$ cat src/rtl/heap_array_allocator.sv
// ---------------------------------------------------------------------------
// heap_array_allocator
//
// Hardware heap for the zero VM. Owns N_ARRAYS fixed-size areas of N_AREA
// words each and executes one array operation at a time behind a valid/ready
// request port. Freed array ids are recycled through a LIFO stack. A
// high-water count of fresh allocations is kept next to the live count.
//
// Ports
//   clock      in   1        rising-edge clock
//   reset      in   1        asynchronous, active-low
//   req_valid  in   1        request present
//   req_ready  out  1        block can accept a request (registered)
//   req_op     in   3        0 ARRAY 1 FREE 2 READ 3 WRITE 4 PUSH 5 POP 6 SIZE
//   req_array  in   AW       target array id (ignored for ARRAY)
//   req_index  in   IW       element index (READ/WRITE)
//   req_data   in   WIDTH    write/push data
//   rsp_valid  out  1        one-cycle result pulse
//   rsp_data   out  WIDTH    id, read/pop value or size; 0 otherwise
//   rsp_error  out  3        0 OK 1 FULL 2 EMPTY 3 BOUND 4 BADARR 5 BADOP
//   allocs     out  AW+1     high-water count of fresh allocations
//   live       out  AW+1     arrays currently allocated
// ---------------------------------------------------------------------------
module heap_array_allocator #(
  parameter int WIDTH    = 12,
  parameter int N_ARRAYS = 20,
  parameter int N_AREA   = 10,
  localparam int AW      = $clog2(N_ARRAYS),
  localparam int IW      = $clog2(N_AREA + 1)
) (
  input  logic             clock,
  input  logic             reset,
  input  logic             req_valid,
  output logic             req_ready,
  input  logic [2:0]       req_op,
  input  logic [AW-1:0]    req_array,
  input  logic [IW-1:0]    req_index,
  input  logic [WIDTH-1:0] req_data,
  output logic             rsp_valid,
  output logic [WIDTH-1:0] rsp_data,
  output logic [2:0]       rsp_error,
  output logic [AW:0]      allocs,
  output logic [AW:0]      live
);

  localparam int DEPTH = N_ARRAYS * N_AREA;
  localparam int HAW   = $clog2(DEPTH);

  typedef enum logic [1:0] {
    IDLE = 2'd0,
    EXEC = 2'd1,
    RESP = 2'd2
  } state_e;

  typedef enum logic [2:0] {
    OP_ARRAY = 3'd0,
    OP_FREE  = 3'd1,
    OP_READ  = 3'd2,
    OP_WRITE = 3'd3,
    OP_PUSH  = 3'd4,
    OP_POP   = 3'd5,
    OP_SIZE  = 3'd6,
    OP_RSVD  = 3'd7
  } op_e;

  localparam logic [2:0] ERR_OK     = 3'd0;
  localparam logic [2:0] ERR_FULL   = 3'd1;
  localparam logic [2:0] ERR_EMPTY  = 3'd2;
  localparam logic [2:0] ERR_BOUND  = 3'd3;
  localparam logic [2:0] ERR_BADARR = 3'd4;
  localparam logic [2:0] ERR_BADOP  = 3'd5;

  state_e            state_q;
  logic              reqReady_q;
  logic              rspValid_q;
  logic [WIDTH-1:0]  rspData_q;
  logic [2:0]        rspError_q;
  logic [AW:0]       allocs_q;
  logic [AW:0]       live_q;

  op_e               op_q;
  logic [AW-1:0]     array_q;
  logic [IW-1:0]     index_q;
  logic [WIDTH-1:0]  data_q;

  logic [AW:0]       stackTop_q;
  logic [AW-1:0]     stack_q [N_ARRAYS];
  logic [N_ARRAYS-1:0] inUse_q;
  logic [IW-1:0]     sizes_q [N_ARRAYS];

  logic [WIDTH-1:0]  heapMem [DEPTH];

  logic              arrInRange;
  logic [AW-1:0]     arrIdx;
  logic              arrOk;
  logic [IW-1:0]     curSize;
  logic [2:0]        errCode;
  logic [IW-1:0]     offset;
  logic              heapWe;
  logic [AW-1:0]     allocId;
  logic              fromStack;
  logic [HAW-1:0]    heapAddr;

  // Decode of the latched request during EXEC: error classification, the
  // heap word touched, and the id an ARRAY op would hand out. Out-of-range
  // ids are folded onto id 0 for indexing and then rejected by arrOk.
  always_comb begin
    arrInRange = (array_q < AW'(N_ARRAYS));
    arrIdx     = arrInRange ? array_q : '0;
    arrOk      = arrInRange && inUse_q[arrIdx];
    curSize    = sizes_q[arrIdx];
    errCode    = ERR_OK;
    offset     = '0;
    heapWe     = 1'b0;
    allocId    = '0;
    fromStack  = 1'b0;
    case (op_q)
      OP_ARRAY: begin
        if (stackTop_q != '0) begin
          fromStack = 1'b1;
          allocId   = stack_q[stackTop_q[AW-1:0] - 1'b1];
        end else if (allocs_q < (AW+1)'(N_ARRAYS)) begin
          allocId = allocs_q[AW-1:0];
        end else begin
          errCode = ERR_FULL;
        end
      end
      OP_FREE: begin
        if (!arrOk) errCode = ERR_BADARR;
      end
      OP_READ, OP_WRITE: begin
        if (!arrOk) begin
          errCode = ERR_BADARR;
        end else if (index_q >= IW'(N_AREA)) begin
          errCode = ERR_BOUND;
        end else begin
          offset = index_q;
          heapWe = (op_q == OP_WRITE);
        end
      end
      OP_PUSH: begin
        if (!arrOk) begin
          errCode = ERR_BADARR;
        end else if (curSize == IW'(N_AREA)) begin
          errCode = ERR_FULL;
        end else begin
          offset = curSize;
          heapWe = 1'b1;
        end
      end
      OP_POP: begin
        if (!arrOk) begin
          errCode = ERR_BADARR;
        end else if (curSize == '0) begin
          errCode = ERR_EMPTY;
        end else begin
          offset = curSize - 1'b1;
        end
      end
      OP_SIZE: begin
        if (!arrOk) errCode = ERR_BADARR;
      end
      default: errCode = ERR_BADOP;
    endcase
    // Product is formed at full heap-address width so the base never wraps.
    heapAddr = HAW'(arrIdx) * HAW'(N_AREA) + HAW'(offset);
  end

  // Heap storage carries no reset; only successful WRITE/PUSH reach it.
  always_ff @(posedge clock) begin
    if (state_q == EXEC && heapWe) begin
      heapMem[heapAddr] <= data_q;
    end
  end

  // Control FSM with all bookkeeping and registered outputs. Errors commit
  // nothing but the response, so the success path is gated on ERR_OK.
  always_ff @(posedge clock or negedge reset) begin
    if (!reset) begin
      state_q    <= IDLE;
      reqReady_q <= 1'b0;
      rspValid_q <= 1'b0;
      rspData_q  <= '0;
      rspError_q <= ERR_OK;
      allocs_q   <= '0;
      live_q     <= '0;
      op_q       <= OP_ARRAY;
      array_q    <= '0;
      index_q    <= '0;
      data_q     <= '0;
      stackTop_q <= '0;
      inUse_q    <= '0;
      for (int i = 0; i < N_ARRAYS; i++) begin
        stack_q[i] <= '0;
        sizes_q[i] <= '0;
      end
    end else begin
      case (state_q)
        IDLE: begin
          rspValid_q <= 1'b0;
          if (req_valid && reqReady_q) begin
            op_q       <= op_e'(req_op);
            array_q    <= req_array;
            index_q    <= req_index;
            data_q     <= req_data;
            reqReady_q <= 1'b0;
            state_q    <= EXEC;
          end else begin
            reqReady_q <= 1'b1;
          end
        end
        EXEC: begin
          state_q    <= RESP;
          rspValid_q <= 1'b1;
          rspError_q <= errCode;
          rspData_q  <= '0;
          if (errCode == ERR_OK) begin
            case (op_q)
              OP_ARRAY: begin
                if (fromStack) stackTop_q <= stackTop_q - 1'b1;
                else           allocs_q   <= allocs_q + 1'b1;
                inUse_q[allocId] <= 1'b1;
                sizes_q[allocId] <= '0;
                live_q           <= live_q + 1'b1;
                rspData_q        <= WIDTH'(allocId);
              end
              OP_FREE: begin
                inUse_q[arrIdx]                 <= 1'b0;
                stack_q[stackTop_q[AW-1:0]]     <= arrIdx;
                stackTop_q                      <= stackTop_q + 1'b1;
                live_q                          <= live_q - 1'b1;
              end
              OP_READ: rspData_q <= heapMem[heapAddr];
              OP_PUSH: sizes_q[arrIdx] <= curSize + 1'b1;
              OP_POP: begin
                sizes_q[arrIdx] <= curSize - 1'b1;
                rspData_q       <= heapMem[heapAddr];
              end
              OP_SIZE: rspData_q <= WIDTH'(curSize);
              default: ;
            endcase
          end
        end
        RESP: begin
          rspValid_q <= 1'b0;
          rspData_q  <= '0;
          rspError_q <= ERR_OK;
          reqReady_q <= 1'b1;
          state_q    <= IDLE;
        end
        default: begin
          state_q    <= IDLE;
          reqReady_q <= 1'b0;
          rspValid_q <= 1'b0;
        end
      endcase
    end
  end

  assign req_ready = reqReady_q;
  assign rsp_valid = rspValid_q;
  assign rsp_data  = rspData_q;
  assign rsp_error = rspError_q;
  assign allocs    = allocs_q;
  assign live      = live_q;

endmodule

$ cat config.mk
export PLATFORM = ihp-sg13g2
export DESIGN_NAME = heap_array_allocator
export DESIGN_NICKNAME = d
export VERILOG_FILES = /design/src/rtl/heap_array_allocator.sv
export SDC_FILE = /design/constraint.sdc
export NUM_CORES = 2
export LEC_CHECK = 0
export BUFFER_PORTS_ARGS = -buffer_cell sg13g2_buf_2
export CAP_MARGIN = 15
export CORE_MARGIN = 20
export CORE_UTILIZATION = 52
export CTS_CLUSTER_DIAMETER = 200
export DETAILED_ROUTE_END_ITERATION = 10
export GPL_TIMING_DRIVEN = 0
export PLACE_DENSITY = 0.72
export REMOVE_ABC_BUFFERS = 1
export SLEW_MARGIN = 20
export SYNTH_ARGS = -nofsm -noshare
export SYNTH_HDL_FRONTEND = slang
export SYNTH_SLANG_ARGS = --single-unit
export TNS_END_PERCENT = 30
$ cat constraint.sdc
create_clock -name clock -period 4.4 [get_ports clock]
set_clock_uncertainty 0.1 [all_clocks]
set_input_delay 0.88 -clock clock [delete_from_list [all_inputs] [get_ports clock]]
set_output_delay 0.88 -clock clock [all_outputs]
set_load 0.1 [all_outputs]
==> metrics.cfg <==
[status]
status = complete, but fails checks
violations = max-fanout violations, negative setup slack

[worst_setup_path]
slowest_delay_ns = 0.52
critical_path_arrival_ns = 5.91
rr_endpoint = rsp_data[1]
r2r_slack_ns = -1.28
start_kind = register
path_max_fanout = 8
required_ns = 4.63
end_kind = register
worstSetupPathType = register to register
cp_slowest_cell = nor4_2
reg2reg_from = array_q[3]
reg2regPathDepth = 30

[synth]
synth.area.top_cells = dfrbpq_1 (55%), mux2_1 (24%), a22oi_1 (3.3%), nand2_1 (2.7%), a21oi_1 (2.1%)
synth_seq_cells = 2661
syn_inst = 10900
synth-compound-area-share_pct = 7.91
yosys_warnings = 1
syn_area_per_cell_um2 = 21.9
synth-simple-area-share_pct = 6.57
synthesis.area_um2 = 238000
synth_comb_area_leader = multiplexers
synth-main-ff-cell = dfrbpq_1
synth_seq_area_share_pct = 54.9
synth_xor_area_share_pct = 0.177
synth_top_area_share_pct = 54.9
netlist-cell-type-count = 39
synth.mux.area_fraction_pct = 24.5
yosys.area.top_type = dfrbpq_1

[die]
nWellTaps = 0
start_util_pct = 52.3
coreArea_um2 = 455000
io_pins = 56
dieArea_um2 = 513000
chipWidth_um = 716
placementRows = 178
chipHeight_um = 716

[routing]
initialDrtViolationCount = 8694
post_drt_wl_per_cell_um = 46.0
drt_wl_total_mm = 663
first_pass_iters = 5
avgViaCountPerCell = 6.99
via_count = 101000
drtAntennaViolNets = 0
drc_errors = 0

[place]
gp_congestion = 0.481
dp_hpwl_mm = 504
io_buffers = 55

[sta]
period_share_pct = 129
slew_headroom_pct = 67.1
max_freq_mhz = 176
drv_slew = 0
hold_viol = 0
setup_slack_ns = -1.28
rsz0062_at_grt = true
drv_fanout = 2
tightest_slew_ns = 0.826
layout_min_cycle_time_ns = 5.68
setup_violations = 2409

[job]
maxCapViolCount = 0

[cells_and_area]
fill_cells = 20900
fin_util_pct = 62.0
nNetsFinal = 14400
area_growth_pct = 18.7
drive_gt1_share_pct = 8.65

[worst_hold_path]
hold_path.class = register to register
min_path_cells = 0
min_to = allocs[5]
min_from = allocs[5]

[clock_tree]
path_clk_slew_ns = 0.02
numCtsBuffers = 414
clock_path_buffers = 4
clk_latency_ns = 0.48
numClockSinks = 2661
root_buffer = buf_16
cts_max_level = 6
cts_tree = built

[global_route]
grt_pass1_vias = 99300
grt_max_degree = 17
gr-usage-all-layers_pct = 15.9
grt_pass1_wl_mm = 915
antenna_found_initial = 18
overflow = 0

[power_and_ir_drop]
max-vdd-ir-drop_mv = 11.4
leakage_uw = 12.9
p_per_area_nw_per_um2 = 289
p_total_uw = 81500

==> placed cells by master, fill, tap and decap left out, types with 48 or more instances in the layout <==
cell / instances
or4_1: 66
nand2b_1: 106
tiehi: 2400
mux2_1: 3154
buf_16: 502
nor2_1: 130
o21ai_1: 395
dfrbpq_1: 2657
buf_4: 119
buf_8: 119
a21oi_1: 528
buf_1: 1421
a22oi_1: 726
nand2_1: 865
buf_2: 248
a221oi_1: 111
nor2_2: 85
nand2_2: 59
nand3_1: 162
inv_1: 70
a21o_1: 48
and2_1: 76
==> state kept, by name, summed over array words and instances (netlist names) <==
name / cells
allocs: 6
array_q: 5
data_q: 12
heapMem: 2400
inUse_q: 20
index_q: 4
live: 6
op_q: 3
req_ready: 1
rsp_data: 12
rsp_error: 3
rsp_valid: 1
sizes_q: 80
stackTop_q: 6
stack_q: 100
state_q: 2
==> stage by stage <==
| stage | setup slack, ns | std cells | setup TNS (ns) | hold slack (ns) | area [um^2] |
|---|---|---|---|---|---|
| final | -1.28 | 14400 | -993.85 | 0.129 | 282000 |
| after global routing | -1.19 | 14400 | -1252.07 | 0.147 | 282000 |
| after CTS | -1.00 | 14300 | -1175.22 | 0.132 | 279000 |
| after detailed placement | -4.56 | 13800 | -8227.02 | 0.124 | 254000 |
| after global placement | -46.56 | 12100 | - | 0.114 | 242000 |
| after floorplan | -18.38 | 12000 | - | 0.161 | 241000 |
==> critical path: cells and delay by family, from the launching register on <==
kind	cells	cell delay, ns
xor+xnor	1	0.19
buf+inv	14	1.75
flops	1	0.26
compound gates	9	1.65
simple gates	6	1.53
==> metal layers <==
layer   track usage [%]  vias up  routed length (um)
Metal5            0.630        -                9530
Metal2             35.3    48900              297000
Metal1                -    45700                   -
Metal3             25.6     5762              291000
Metal4             3.27      402               66000
==> worst max path at each step <==
stage	startpoint	end	cells after the start
2_1_floorplan	array_q[3]	rsp_data[11]	16
3_3_place_gp	array_q[2]	rsp_data[5]	15
3_5_place_dp	array_q[0]	heapMem[66][6]	32
4_1_cts	array_q[2]	rsp_data[1]	33
5_1_grt	array_q[2]	rsp_data[10]	33
6_report	array_q[3]	rsp_data[1]	30
==> cell families (layout without fill, tap and decap cells) <==
group	after synthesis	in the layout
xor gates and xnor gates	29	29
buffers and inverters	1329	2480
muxes	3184	3184
and+or+nand+nor	1816	1816
DFF	2661	2661
AOI/OAI and AO/OA	1840	1840
other	1	2412
==> cell usage after synthesis (all sizes together), types with 37 or more instances <==
cell       n
nor4      65
and3      39
and2      83
dfrbpq  2661
nand3    162
or4       70
inv       71
a21oi    553
nand2    924
nor3      37
nor2     215
o21ai    395
a21o      55
or2       44
a22oi    726
buf     1258
nand2b   109
a221oi   111
mux2    3161
==> report_power, final <==
| group | internal [uW] | switching (uW) | total [uW] |
|---|---|---|---|
| Clock | 15000 | 7680 | 22700 |
| Sequential | 33500 | 296 | 33800 |
| Combinational | 8120 | 16900 | 25000 |
| Total | 56600 | 24800 | 81500 |
==> area by class of cell <==
| class | instances | area, um^2 | share of cell area (%) |
|---|---|---|---|
| Antenna cell | 12 | 65.3 | 0.0232 |
| Clock buffer | 454 | 20600 | 7.30 |
| Inverter | 71 | 388 | 0.138 |
| Multi-Input combinational cell | 6869 | 93900 | 33.3 |
| Sequential cell | 2661 | 130000 | 46.2 |
| Tie cell | 2400 | 17400 | 6.18 |
| Timing Repair Buffer | 1955 | 19300 | 6.84 |
==> what timing repair did <==
item,4_1_cts,5_1_grt
hold buffers,0,0
setup buffers,125,82
gates resized for setup,639,367
pin swaps,90,107
endpoints found under the setup margin,2629,2412
hold endpoints to repair,0,0
(Power assumes the default switching activity.)
